## config.mk

```make
export PLATFORM = ihp-sg13g2
export DESIGN_NAME = execute_stage_flat
export DESIGN_NICKNAME = d
export VERILOG_FILES = /design/src/rtl/pipeline_pkg.sv /design/src/rtl/execute_stage_if.sv /design/src/rtl/alu_core.sv /design/src/rtl/execute_stage.sv /design/src/flat_wrapper.sv
export SDC_FILE = /design/constraint.sdc
export NUM_CORES = 1
export LEC_CHECK = 0
export BUFFER_PORTS_ARGS = -buffer_cell sg13g2_buf_1
export CORE_ASPECT_RATIO = 0.6
export CORE_MARGIN = 22
export CORE_UTILIZATION = 40
export CTS_BUF_LIST = sg13g2_buf_4 sg13g2_buf_8
export DETAILED_ROUTE_END_ITERATION = 16
export PLACE_DENSITY = 0.56
export SYNTH_ARGS = -nofsm -noshare
export SYNTH_HDL_FRONTEND = slang
export SYNTH_HIERARCHICAL = 1
export SYNTH_SLANG_ARGS = --single-unit
```

## constraint.sdc

```tcl
create_clock -name clk -period 7.8 [get_ports clk]
set_input_delay 0.39 -clock clk [delete_from_list [all_inputs] [get_ports clk]]
set_output_delay 0.39 -clock clk [all_outputs]
set_load 0.05 [all_outputs]
```

## src/rtl/pipeline_pkg.sv

```systemverilog
// Shared definitions for the execute stage: ALU opcodes,
// control-word bit positions and condition-code bit positions.
package pipeline_pkg;

   typedef enum logic [3:0] {
      OP_NOP  = 4'd0,
      OP_MOV  = 4'd1,
      OP_ADD  = 4'd2,
      OP_SUB  = 4'd3,
      OP_AND  = 4'd4,
      OP_OR   = 4'd5,
      OP_NOT  = 4'd6,
      OP_INC  = 4'd7,
      OP_DEC  = 4'd8,
      OP_SHL  = 4'd9,
      OP_SHR  = 4'd10,
      OP_LDM  = 4'd11,
      OP_SETC = 4'd12,
      OP_CLRC = 4'd13,
      OP_R14  = 4'd14,
      OP_R15  = 4'd15
   } alu_op_e;

   localparam int CTL_OP_LSB = 0;
   localparam int CTL_OP_MSB = 3;
   localparam int CTL_IMM    = 4;
   localparam int CTL_RW     = 5;
   localparam int CTL_MR     = 6;
   localparam int CTL_MW     = 7;

   localparam int CCR_C = 2;
   localparam int CCR_N = 1;
   localparam int CCR_Z = 0;

   function automatic logic [2:0] wb_ctrl(input logic [7:0] ctl);
      return {ctl[CTL_MW], ctl[CTL_MR], ctl[CTL_RW]};
   endfunction

endpackage

```

## src/rtl/execute_stage_if.sv

```systemverilog
// Decode-side inputs and memory-side outputs of the execute stage.
// The driver uses master, the stage itself uses slave.
interface execute_stage_if #(
   parameter int DATA_W  = 16,
   parameter int RADDR_W = 3
);
   logic [DATA_W-1:0]  imm_value_execute;
   logic [4:0]         shmnt_execute;
   logic [DATA_W-1:0]  rs_data_execute;
   logic [DATA_W-1:0]  rd_data_execute;
   logic [RADDR_W-1:0] rd_execute;
   logic [7:0]         control_signals_execute;
   logic               stall;
   logic               flush;

   logic [DATA_W-1:0]  alu_result_mem;
   logic [DATA_W-1:0]  store_data_mem;
   logic [RADDR_W-1:0] rd_mem;
   logic [2:0]         wb_ctrl_mem;
   logic [2:0]         ccr;

   modport master (
      output imm_value_execute, shmnt_execute, rs_data_execute,
      output rd_data_execute, rd_execute, control_signals_execute,
      output stall, flush,
      input  alu_result_mem, store_data_mem, rd_mem, wb_ctrl_mem, ccr
   );

   modport slave (
      input  imm_value_execute, shmnt_execute, rs_data_execute,
      input  rd_data_execute, rd_execute, control_signals_execute,
      input  stall, flush,
      output alu_result_mem, store_data_mem, rd_mem, wb_ctrl_mem, ccr
   );
endinterface

```

## src/rtl/alu_core.sv

```systemverilog
// Combinational ALU: result, candidate flags and flag-update enables.
// Arithmetic and shifts run one bit wider so the carry/borrow falls out.
module alu_core
   import pipeline_pkg::*;
#(
   parameter int DATA_W = 16
) (
   input  logic [DATA_W-1:0] a_i,
   input  logic [DATA_W-1:0] b_i,
   input  logic [DATA_W-1:0] imm_i,
   input  alu_op_e           op_i,
   input  logic [4:0]        shmnt_i,
   input  logic              c_i,
   output logic [DATA_W-1:0] result_o,
   output logic              c_o,
   output logic              n_o,
   output logic              z_o,
   output logic              zn_en_o,
   output logic              c_en_o
);

   localparam logic [DATA_W:0] ONE = {{DATA_W{1'b0}}, 1'b1};

   logic [DATA_W:0] a_w;
   logic [DATA_W:0] b_w;
   logic [DATA_W:0] add_w;
   logic [DATA_W:0] sub_w;
   logic [DATA_W:0] inc_w;
   logic [DATA_W:0] dec_w;
   logic [DATA_W:0] shl_w;
   logic [DATA_W:0] shr_w;
   logic            sh_zero;

   assign a_w     = {1'b0, a_i};
   assign b_w     = {1'b0, b_i};
   assign add_w   = a_w + b_w;
   assign sub_w   = a_w - b_w;
   assign inc_w   = a_w + ONE;
   assign dec_w   = a_w - ONE;
   // Over-range shifts drain every bit, giving result 0 and C 0.
   assign shl_w   = a_w << shmnt_i;
   assign shr_w   = {a_i, 1'b0} >> shmnt_i;
   assign sh_zero = (shmnt_i == 5'd0);

   always_comb begin
      result_o = '0;
      c_o      = c_i;
      zn_en_o  = 1'b0;
      c_en_o   = 1'b0;
      case (op_i)
         OP_MOV: result_o = b_i;
         OP_ADD: begin
            result_o = add_w[DATA_W-1:0];
            c_o      = add_w[DATA_W];
            zn_en_o  = 1'b1;
            c_en_o   = 1'b1;
         end
         OP_SUB: begin
            result_o = sub_w[DATA_W-1:0];
            c_o      = sub_w[DATA_W];
            zn_en_o  = 1'b1;
            c_en_o   = 1'b1;
         end
         OP_AND: begin
            result_o = a_i & b_i;
            zn_en_o  = 1'b1;
         end
         OP_OR: begin
            result_o = a_i | b_i;
            zn_en_o  = 1'b1;
         end
         OP_NOT: begin
            result_o = ~a_i;
            zn_en_o  = 1'b1;
         end
         OP_INC: begin
            result_o = inc_w[DATA_W-1:0];
            c_o      = inc_w[DATA_W];
            zn_en_o  = 1'b1;
            c_en_o   = 1'b1;
         end
         OP_DEC: begin
            result_o = dec_w[DATA_W-1:0];
            c_o      = dec_w[DATA_W];
            zn_en_o  = 1'b1;
            c_en_o   = 1'b1;
         end
         OP_SHL: begin
            result_o = shl_w[DATA_W-1:0];
            c_o      = shl_w[DATA_W];
            zn_en_o  = 1'b1;
            c_en_o   = ~sh_zero;
         end
         OP_SHR: begin
            result_o = shr_w[DATA_W:1];
            c_o      = shr_w[0];
            zn_en_o  = 1'b1;
            c_en_o   = ~sh_zero;
         end
         OP_LDM: result_o = imm_i;
         OP_SETC: begin
            c_o    = 1'b1;
            c_en_o = 1'b1;
         end
         OP_CLRC: begin
            c_o    = 1'b0;
            c_en_o = 1'b1;
         end
         default: ;
      endcase
   end

   assign n_o = result_o[DATA_W-1];
   assign z_o = (result_o == '0);

endmodule

```

## src/rtl/execute_stage.sv

```systemverilog
// Execute stage: operand select, ALU, and the EX/MEM register with CCR.
// Priority at each edge is rst, then flush, then stall.
module execute_stage
   import pipeline_pkg::*;
#(
   parameter int DATA_W  = 16,
   parameter int RADDR_W = 3
) (
   input logic             clk,
   input logic             rst,
   execute_stage_if.slave  ex
);

   logic [DATA_W-1:0]  opnd_a;
   logic [DATA_W-1:0]  opnd_b;
   alu_op_e            op;
   logic [DATA_W-1:0]  alu_res;
   logic               alu_c;
   logic               alu_n;
   logic               alu_z;
   logic               zn_en;
   logic               c_en;

   logic [DATA_W-1:0]  res_q, res_d;
   logic [DATA_W-1:0]  sd_q, sd_d;
   logic [RADDR_W-1:0] rd_q, rd_d;
   logic [2:0]         wb_q, wb_d;
   logic [2:0]         ccr_q, ccr_d;

   assign op     = alu_op_e'(ex.control_signals_execute[CTL_OP_MSB:CTL_OP_LSB]);
   assign opnd_a = ex.rd_data_execute;
   assign opnd_b = ex.control_signals_execute[CTL_IMM] ?
                   ex.imm_value_execute : ex.rs_data_execute;

   alu_core #(
      .DATA_W (DATA_W)
   ) u_alu (
      .a_i      (opnd_a),
      .b_i      (opnd_b),
      .imm_i    (ex.imm_value_execute),
      .op_i     (op),
      .shmnt_i  (ex.shmnt_execute),
      .c_i      (ccr_q[CCR_C]),
      .result_o (alu_res),
      .c_o      (alu_c),
      .n_o      (alu_n),
      .z_o      (alu_z),
      .zn_en_o  (zn_en),
      .c_en_o   (c_en)
   );

   always_comb begin
      res_d = res_q;
      sd_d  = sd_q;
      rd_d  = rd_q;
      wb_d  = wb_q;
      ccr_d = ccr_q;
      if (ex.flush) begin
         res_d = '0;
         sd_d  = '0;
         rd_d  = '0;
         wb_d  = '0;
      end else if (!ex.stall) begin
         res_d = alu_res;
         sd_d  = ex.rd_data_execute;
         rd_d  = ex.rd_execute;
         wb_d  = wb_ctrl(ex.control_signals_execute);
         if (zn_en) begin
            ccr_d[CCR_N] = alu_n;
            ccr_d[CCR_Z] = alu_z;
         end
         if (c_en) begin
            ccr_d[CCR_C] = alu_c;
         end
      end
   end

   always_ff @(posedge clk) begin
      if (rst) begin
         res_q <= '0;
         sd_q  <= '0;
         rd_q  <= '0;
         wb_q  <= '0;
         ccr_q <= '0;
      end else begin
         res_q <= res_d;
         sd_q  <= sd_d;
         rd_q  <= rd_d;
         wb_q  <= wb_d;
         ccr_q <= ccr_d;
      end
   end

   assign ex.alu_result_mem = res_q;
   assign ex.store_data_mem = sd_q;
   assign ex.rd_mem         = rd_q;
   assign ex.wb_ctrl_mem    = wb_q;
   assign ex.ccr            = ccr_q;

endmodule

```

## src/flat_wrapper.sv

```systemverilog
// flat-port wrapper written by rule: the top's interface ports become plain ports
module execute_stage_flat import pipeline_pkg::*;
#(
   parameter int DATA_W  = 16,
   parameter int RADDR_W = 3
)
  (clk, rst, ex_imm_value_execute, ex_shmnt_execute, ex_rs_data_execute, ex_rd_data_execute, ex_rd_execute, ex_control_signals_execute, ex_stall, ex_flush, ex_alu_result_mem, ex_store_data_mem, ex_rd_mem, ex_wb_ctrl_mem, ex_ccr);
  execute_stage_if #(.DATA_W(DATA_W), .RADDR_W(RADDR_W)) ex_i ();
  input logic clk;
  input logic rst;
  input wire logic [$bits(ex_i.imm_value_execute)-1:0] ex_imm_value_execute;
  input wire logic [$bits(ex_i.shmnt_execute)-1:0] ex_shmnt_execute;
  input wire logic [$bits(ex_i.rs_data_execute)-1:0] ex_rs_data_execute;
  input wire logic [$bits(ex_i.rd_data_execute)-1:0] ex_rd_data_execute;
  input wire logic [$bits(ex_i.rd_execute)-1:0] ex_rd_execute;
  input wire logic [$bits(ex_i.control_signals_execute)-1:0] ex_control_signals_execute;
  input wire logic [$bits(ex_i.stall)-1:0] ex_stall;
  input wire logic [$bits(ex_i.flush)-1:0] ex_flush;
  output wire logic [$bits(ex_i.alu_result_mem)-1:0] ex_alu_result_mem;
  output wire logic [$bits(ex_i.store_data_mem)-1:0] ex_store_data_mem;
  output wire logic [$bits(ex_i.rd_mem)-1:0] ex_rd_mem;
  output wire logic [$bits(ex_i.wb_ctrl_mem)-1:0] ex_wb_ctrl_mem;
  output wire logic [$bits(ex_i.ccr)-1:0] ex_ccr;
  assign ex_i.imm_value_execute = ex_imm_value_execute;
  assign ex_i.shmnt_execute = ex_shmnt_execute;
  assign ex_i.rs_data_execute = ex_rs_data_execute;
  assign ex_i.rd_data_execute = ex_rd_data_execute;
  assign ex_i.rd_execute = ex_rd_execute;
  assign ex_i.control_signals_execute = ex_control_signals_execute;
  assign ex_i.stall = ex_stall;
  assign ex_i.flush = ex_flush;
  assign ex_alu_result_mem = ex_i.alu_result_mem;
  assign ex_store_data_mem = ex_i.store_data_mem;
  assign ex_rd_mem = ex_i.rd_mem;
  assign ex_wb_ctrl_mem = ex_i.wb_ctrl_mem;
  assign ex_ccr = ex_i.ccr;
  execute_stage #(.DATA_W(DATA_W), .RADDR_W(RADDR_W)) u_core (.clk(clk), .rst(rst), .ex(ex_i));
endmodule
```

==> flow_metrics.tcl, run 1 <==
set metrics [dict create \
    cts-buffers-inserted 9 \
    clock.fmax_mhz 273 \
    die_h_um 183 \
    via_per_inst 6.74 \
    finish.net_count 1305 \
    finalSetupViolations 0 \
    place_congestion 0.556 \
    avgSynthCellArea_um2 12.0 \
    cap_violations 0 \
    rsz0062_at_grt "false" \
    critPathLaunchType "input pin" \
    synth_compound_area_frac 0.246 \
    synth_seq_cells 41 \
    dpl_cell_area_um2 13800 \
    initial_core_util 0.410 \
    arrival_ns 3.71 \
    cts_resized 0 \
    top_layer "Metal5" \
    grt_max_degree 9 \
    drt_wl_total_um 40300 \
    nWellTaps 0 \
    worst_ep_required_time_ns 7.85 \
    cts_root_buf "buf_8" \
    hold_depth 2 \
    critPathKind "in2reg" \
    hold_violations 0 \
    detail-route-antenna-nets 0 \
    n_antenna_cell 0 \
    synth_comb_area_leader "simple AND/OR/NAND/NOR gates" \
    cts_setup_buffers 0 \
    ys.flop_type "dfrbpq_1" \
    wl_metal3_um 21500 \
    tritoncts "done" \
    die-area_um2 50700 \
    r2r_end "u_core/ex.ccr[2]$_SDFFE_PP0P_" \
    crit_fanout 8 \
    clk_path_buf_depth 2 \
    htreeDepth 3 \
    avgRoutedWirePerCell_um 32.5 \
    fin_ws_ns 4.14 \
    yosys_warnings 5 \
    worstMarginPinSlew_ns 0.626 \
    firstDrtPassIters 5 \
    area_delta_synth_final_pct 8.23 \
    io_buffers 108 \
    ys_types 36 \
    whs_ns 0.299 \
    skew_ns 0 \
    min_from "u_core/ex.rd_mem[0]$_SDFFE_PP0N_" \
    clk_pin_slew_ns 0.03 \
    hp-class "reg2reg" \
    grt_pass1_vias 8530 \
    die_width_um 276 \
    core_area_um2 31600 \
    synth_xor_area_frac 0.0291 \
    grt_pass1_wl_um 59300 \
    ir_drop_mv 0.867 \
    outcome "finished, final reports clean" \
    drv_fanout 0 \
    slew_headroom 0.750 \
    r2r_cells 7 \
    ios 109 \
    synth-simple-area-share 0.323 \
    regToRegSetupSlack_ns 6.89 \
    clock_latency_ns 0.17 \
    grtUsageTotal 0.101 \
    clkSinkCount 41 \
    dpl_worst_slack_ns 4.01 \
    hpwl_um 34500 \
    period_needed_ns 3.66 \
    p_leak_nw 1130 \
    drcViolationCount 0 \
    p_total_w 0.000721 \
    grt_antenna_before_repair 0 \
    post-route-period-util 0.469 \
    final.setup.tns_ns 0 \
    cts_hold_buf 0 \
    min_to "u_core/ex.rd_mem[0]$_SDFFE_PP0N_" \
    r2r-start "u_core/ex.ccr[2]$_SDFFE_PP0P_" \
    fin_area_um2 14000 \
    rows 36 \
    wl_metal4_um 1290 \
    yosysSeqAreaShare 0.155 \
    overflow 0 \
    synth.cell_area_um2 13000 \
    p_per_area_nw_per_um2 51.3 \
    critPathCaptureType "flip-flop" \
    drt-initial-drc-count 617 \
    drv_slew 0 \
    synth_mux_area_frac 0.142 \
    wl_metal2_um 17200 \
    vias 8369 \
    netlist_instances 1081 \
    drive_gt1_frac 0.0282 \
]
==> area by class of cell <==
class | count | area [um^2]
inverters | 34 | 187
multi-input cells | 877 | 9600
clock inverters | 7 | 38.1
flip-flops and latches | 41 | 2010
fillers | 2089 | 17600
tie cells | 41 | 298
clock buffers | 9 | 212
repair buffers | 233 | 1690
==> registers in the layout (all words and copies together), names as in the netlist <==
signal / cells
u_core/ex.rd_mem: 3
u_core/ex.store_data_mem: 16
u_core/ex.ccr: 3
u_core/ex.wb_ctrl_mem: 3
u_core/ex.alu_result_mem: 16
==> critical path, cell delays in order <==
cell      delay (ns)
buf_1           0.15
buf_1           0.28
mux2_1          0.29
xnor2_1         0.33
nand4_1         0.21
nor4_1          0.15
nor3_1          0.10
a221oi_1        0.54
mux2_1          0.28
or4_1           0.23
or4_1           0.22
or4_1           0.20
nor4_2          0.12
nor2b_1         0.12
mux2_1          0.10
==> worst max-delay path by stage <==
stage / depth (start not counted) / slack (ns) / start / to
floorplan: 18 / 5.03 / ex_control_signals_execute[4] / u_core/ex.ccr[0]$_SDFFE_PP0P_
global route: 15 / 3.99 / ex_control_signals_execute[4] / u_core/ex.ccr[0]$_SDFFE_PP0P_
detailed placement: 15 / 4.01 / ex_control_signals_execute[4] / u_core/ex.ccr[0]$_SDFFE_PP0P_
global placement: 15 / 4.14 / ex_control_signals_execute[4] / u_core/ex.ccr[0]$_SDFFE_PP0P_
finish: 15 / 4.14 / ex_control_signals_execute[4] / u_core/ex.ccr[0]$_SDFFE_PP0P_
CTS: 15 / 4.20 / ex_control_signals_execute[4] / u_core/ex.ccr[0]$_SDFFE_PP0P_
==> where the power goes <==
part	switching [W]	total [W]	internal [W]
sequential	0.00000210	0.000295	0.000293
clock	0.0000568	0.000145	0.0000874
combinational	0.000177	0.000280	0.000103
total	0.000236	0.000721	0.000484
==> through the flow <==
| stage | instances | utilization |
|---|---|---|
| finish | 1242 | 0.444 |
| global route | 1242 | 0.444 |
| CTS | 1242 | 0.444 |
| detailed placement | 1226 | 0.436 |
| global placement | 1226 | 0.436 |
| floorplan | 1121 | - |
==> routing by layer <==
layer / track usage / vias up
Metal5: 0.00203 / -
Metal3: 0.201 / 271
Metal4: 0.00104 / 22
Metal2: 0.200 / 3914
Metal1: - / 4162
==> cells by family (layout without fill, tap and decap cells) <==
family                 Yosys count  after routing
AND/OR/NAND/NOR                477            477
flip-flops                      41             41
other                            1             41
XOR/XNOR                        26             26
buffers and inverters          162            283
multiplexers                    75             75
AO/OA/AOI/OAI                  299            299
==> synthesized netlist by cell type, types with 5 or more instances <==
library cell,n,area (um^2)
a21o_1,22,279
a21oi_1,84,762
a21oi_2,20,290
a221oi_1,45,653
a22oi_1,28,304
and2_1,24,218
and4_1,5,72.6
buf_1,79,573
buf_2,32,290
buf_4,11,160
buf_8,6,142
dfrbpq_1,41,2010
inv_1,33,180
mux2_1,51,925
mux4_1,24,914
nand2_1,131,951
nand2b_1,69,626
nand3_1,41,372
nand4_1,18,196
nor2_1,80,581
nor2b_1,23,209
nor3_1,25,227
nor4_1,16,174
o21ai_1,100,907
or2_1,16,145
or3_1,7,88.9
or4_1,12,174
xnor2_1,16,232
xor2_1,10,145
==> layout by cell type, fill, tap and decap left out, drive strengths merged, types with 5 or more instances in the layout <==
cell	n
buf	242
nand2	131
a21oi	104
o21ai	100
nor2	81
nand2b	70
mux2	51
a221oi	45
nand3	41
dfrbpq	41
tiehi	41
inv	41
a22oi	28
nor3	25
and2	24
mux4	24
nor2b	23
a21o	22
nor4	19
nand4	18
or2	16
xnor2	16
or4	12
xor2	10
or3	7
and4	5
Note: power is estimated with default switching activity, not from simulation.
==> run 2: changes to the inputs <==
--- a/config.mk
+++ b/config.mk
@@ -5,13 +5,14 @@
 export SDC_FILE = /design/constraint.sdc
 export NUM_CORES = 1
 export LEC_CHECK = 0
+export ABC_AREA = 1
 export BUFFER_PORTS_ARGS = -buffer_cell sg13g2_buf_1
 export CORE_ASPECT_RATIO = 0.6
 export CORE_MARGIN = 22
 export CORE_UTILIZATION = 40
 export CTS_BUF_LIST = sg13g2_buf_4 sg13g2_buf_8
 export DETAILED_ROUTE_END_ITERATION = 16
-export PLACE_DENSITY = 0.56
+export PLACE_DENSITY = 0.57
 export SYNTH_ARGS = -nofsm -noshare
 export SYNTH_HDL_FRONTEND = slang
 export SYNTH_HIERARCHICAL = 1
==> constraint.sdc (replaced) <==
create_clock -name clk -period 3.4 [get_ports clk]
set_input_delay 0.17 -clock clk [delete_from_list [all_inputs] [get_ports clk]]
set_output_delay 0.17 -clock clk [all_outputs]
set_load 0.05 [all_outputs]
==> run 2 against run 1 <==
  * Cell area decreased by 15%
  * Non-clock buffer count decreased by 61
  * Power increased by 110%
  * Worst setup slack got worse by 3.6 ns
  * Wire length decreased by 18%
  * Core utilization increased by 0.75 points
  * Area after synthesis decreased by 16%
  * Via count decreased by 11%
  * Worst hold slack got worse by 0.14 ns
  * Sequential share of layout area increased by 2.5 points
  * Largest cell class unchanged
  * Largest power group unchanged
==> flow_metrics.tcl, run 2 <==
set metrics [dict create \
    combPwrFrac 0.317 \
    cts_hold_buf 0 \
    final_common_cell "nand2_1" \
    synth_area_leaders "dfrbpq_1 18%, nand2_1 13%, a21oi_1 9.6%" \
    final.setup.tns_ns 0 \
    synth_commonest_cells "195 x nand2_1, 150 x inv_1, 115 x a21oi_1" \
    n_antenna_cell 0 \
    tritoncts "done" \
    clk_pin_slew_ns 0.03 \
    dpl_worst_slack_ns 0.455 \
    die_h_um 172 \
    drcViolationCount 0 \
    worst_ep_required_time_ns 3.45 \
    yosys_warnings 5 \
    clock_latency_ns 0.17 \
    grt_pass1_vias 7565 \
    fin_area_um2 12000 \
    synth_mux_area_frac 0.0284 \
    drt-initial-drc-count 434 \
    synth_xor_area_frac 0.0107 \
    clock.fmax_mhz 348 \
    drv_fanout 0 \
    die-area_um2 44100 \
    fin_cells 1240 \
    fin_ws_ns 0.528 \
    die_width_um 257 \
    synth_top_area_cell "dfrbpq_1" \
    synth_seq_cells 41 \
    swShare 0.314 \
    cts_root_buf "buf_8" \
    n_fill_cell 1815 \
    critPathLaunchType "input pin" \
    cts_setup_buffers 0 \
    place_congestion 0.591 \
    finalSetupViolations 0 \
    p_int_w 0.00102 \
    critPathKind "in2reg" \
    outcome "finished, final reports clean" \
    final_cell_mix "195 x nand2_1, 171 x buf_1, 157 x inv_1" \
    nWellTaps 0 \
    post-route-period-util 0.845 \
    multi_input_comb_area_um2 7250 \
    arrival_ns 2.93 \
    r2r_cells 7 \
    yosysSeqAreaShare 0.185 \
    dpl.cell_count 1224 \
    cap_violations 0 \
    p_seq_frac 0.458 \
    finish.net_count 1303 \
    clk_path_buf_depth 2 \
    drv_slew 0 \
    cts-buffers-inserted 9 \
    overflow 0 \
    fin_util 0.451 \
    p_per_area_nw_per_um2 125 \
    synth-simple-area-share 0.401 \
    avgRoutedWirePerCell_um 26.7 \
    hpwl_um 28900 \
    hold_depth 3 \
    skew_ns 0 \
    ff_latch_area_um2 2010 \
    clkSinkCount 41 \
    synth.most_common_cell "nand2_1" \
    synth.cell_area_um2 10900 \
    grt_max_degree 9 \
    area_delta_synth_final_pct 10.2 \
    initial_core_util 0.410 \
    ir_drop_mv 5.25 \
    synth_comb_area_leader "simple AND/OR/NAND/NOR gates" \
    worstMarginPinSlew_ns 0.431 \
    io_buffers 108 \
    dpl_cell_area_um2 11700 \
    synth_compound_area_frac 0.227 \
    cts_resized 0 \
    ys.flop_type "dfrbpq_1" \
    via_per_inst 6.03 \
    hp-class "in2reg" \
    switchingPower_w 0.000469 \
    core_area_um2 26500 \
    grtUsageTotal 0.0981 \
    grt_pass1_wl_um 49200 \
    yosys.area.top_type_share 0.185 \
    slew_headroom 0.828 \
    p_leak_nw 926 \
    drt_wl_total_um 33100 \
    period_needed_ns 2.87 \
    rsz0062_at_grt "false" \
    detail-route-antenna-nets 0 \
    ios 109 \
    grt_antenna_before_repair 0 \
    ys_types 36 \
    firstDrtPassIters 4 \
    rows 33 \
    netlist_instances 1069 \
    crit_fanout 5 \
    critPathCaptureType "flip-flop" \
    drive_gt1_frac 0.0661 \
    clock_power_share 0.225 \
    avgSynthCellArea_um2 10.2 \
    hold_violations 0 \
    vias 7472 \
    htreeDepth 3 \
]
[run 2: path summary, 6_finish.rpt]
check | end | slack, ns | start
max reg2reg | u_core/ex.ccr[2]$_SDFFE_PP0P_ | 2.44 | u_core/ex.ccr[2]$_SDFFE_PP0P_
min reg2reg | u_core/ex.store_data_mem[4]$_SDFFE_PP0N_ | 0.33 | u_core/ex.store_data_mem[4]$_SDFFE_PP0N_
min | u_core/ex.rd_mem[2]$_SDFFE_PP0N_ | 0.16 | ex_rd_execute[2]
max | u_core/ex.ccr[0]$_SDFFE_PP0P_ | 0.53 | ex_control_signals_execute[4]
[run 2: final cells by class]
type,instances,share of cell area
repair buffers,172,0.104
clock buffers,9,0.0177
inverters,164,0.0770
multi-input cells,806,0.605
tie cells,41,0.0248
clock inverters,7,0.00318
flip-flops and latches,41,0.168
[run 2: power by group through the flow]
stage	clock network [W]	registers, W	logic [W]
3_5_place_dp	0	0.000691	0.000460
3_3_place_gp	0	0.000691	0.000463
5_1_grt	0.000367	0.000686	0.000517
6_report	0.000337	0.000685	0.000473
4_1_cts	0.000348	0.000685	0.000462
2_1_floorplan	0	0.000723	0.000308
[run 2: critical path, cell delays in order]
cell and delay (ns):
buf_1 0.12, buf_1 0.22, mux2_1 0.21, nand2_2 0.08, o21ai_1 0.22, a21oi_1 0.18
nand2_2 0.07, nand3_1 0.13, nand2_2 0.06, nand3_1 0.12, nand2b_1 0.13, nand2_2 0.08
nand2_2 0.04, nand3_1 0.11, nand2b_1 0.09, nand3_1 0.11, nand2b_1 0.08, nand2_2 0.06
xnor2_1 0.11, a21oi_1 0.08, nand2_1 0.09, nor2_1 0.08, nand2_1 0.08, nor2_2 0.05
inv_1 0.04, nand3_1 0.04, nand2_1 0.06, nor2b_1 0.05
[run 2: cell families (layout without fill, tap and decap cells)]
| family | count (synthesis) | after routing |
|---|---|---|
| buf+inv | 221 | 352 |
| xor+xnor | 8 | 8 |
| mux | 17 | 17 |
| other cells | 1 | 41 |
| flops | 41 | 41 |
| simple gates | 521 | 521 |
| compound gates | 260 | 260 |
[run 2: metal layers]
metal   GRT usage  vias to the layer above  wire [um]
Metal4   0.000102                       26        910
Metal2      0.195                     3474      14200
Metal5    0.00102                        -        271
Metal1          -                     3775          -
Metal3      0.195                      197      17800
[run 2: through the flow]
step | power, W | hold slack [ns]
finish | 0.00149 | 0.162
global route | 0.00157 | 0.160
CTS | 0.00150 | 0.148
detailed placement | 0.00115 | 0.322
global placement | 0.00115 | 0.318
floorplan | 0.00103 | 0.273
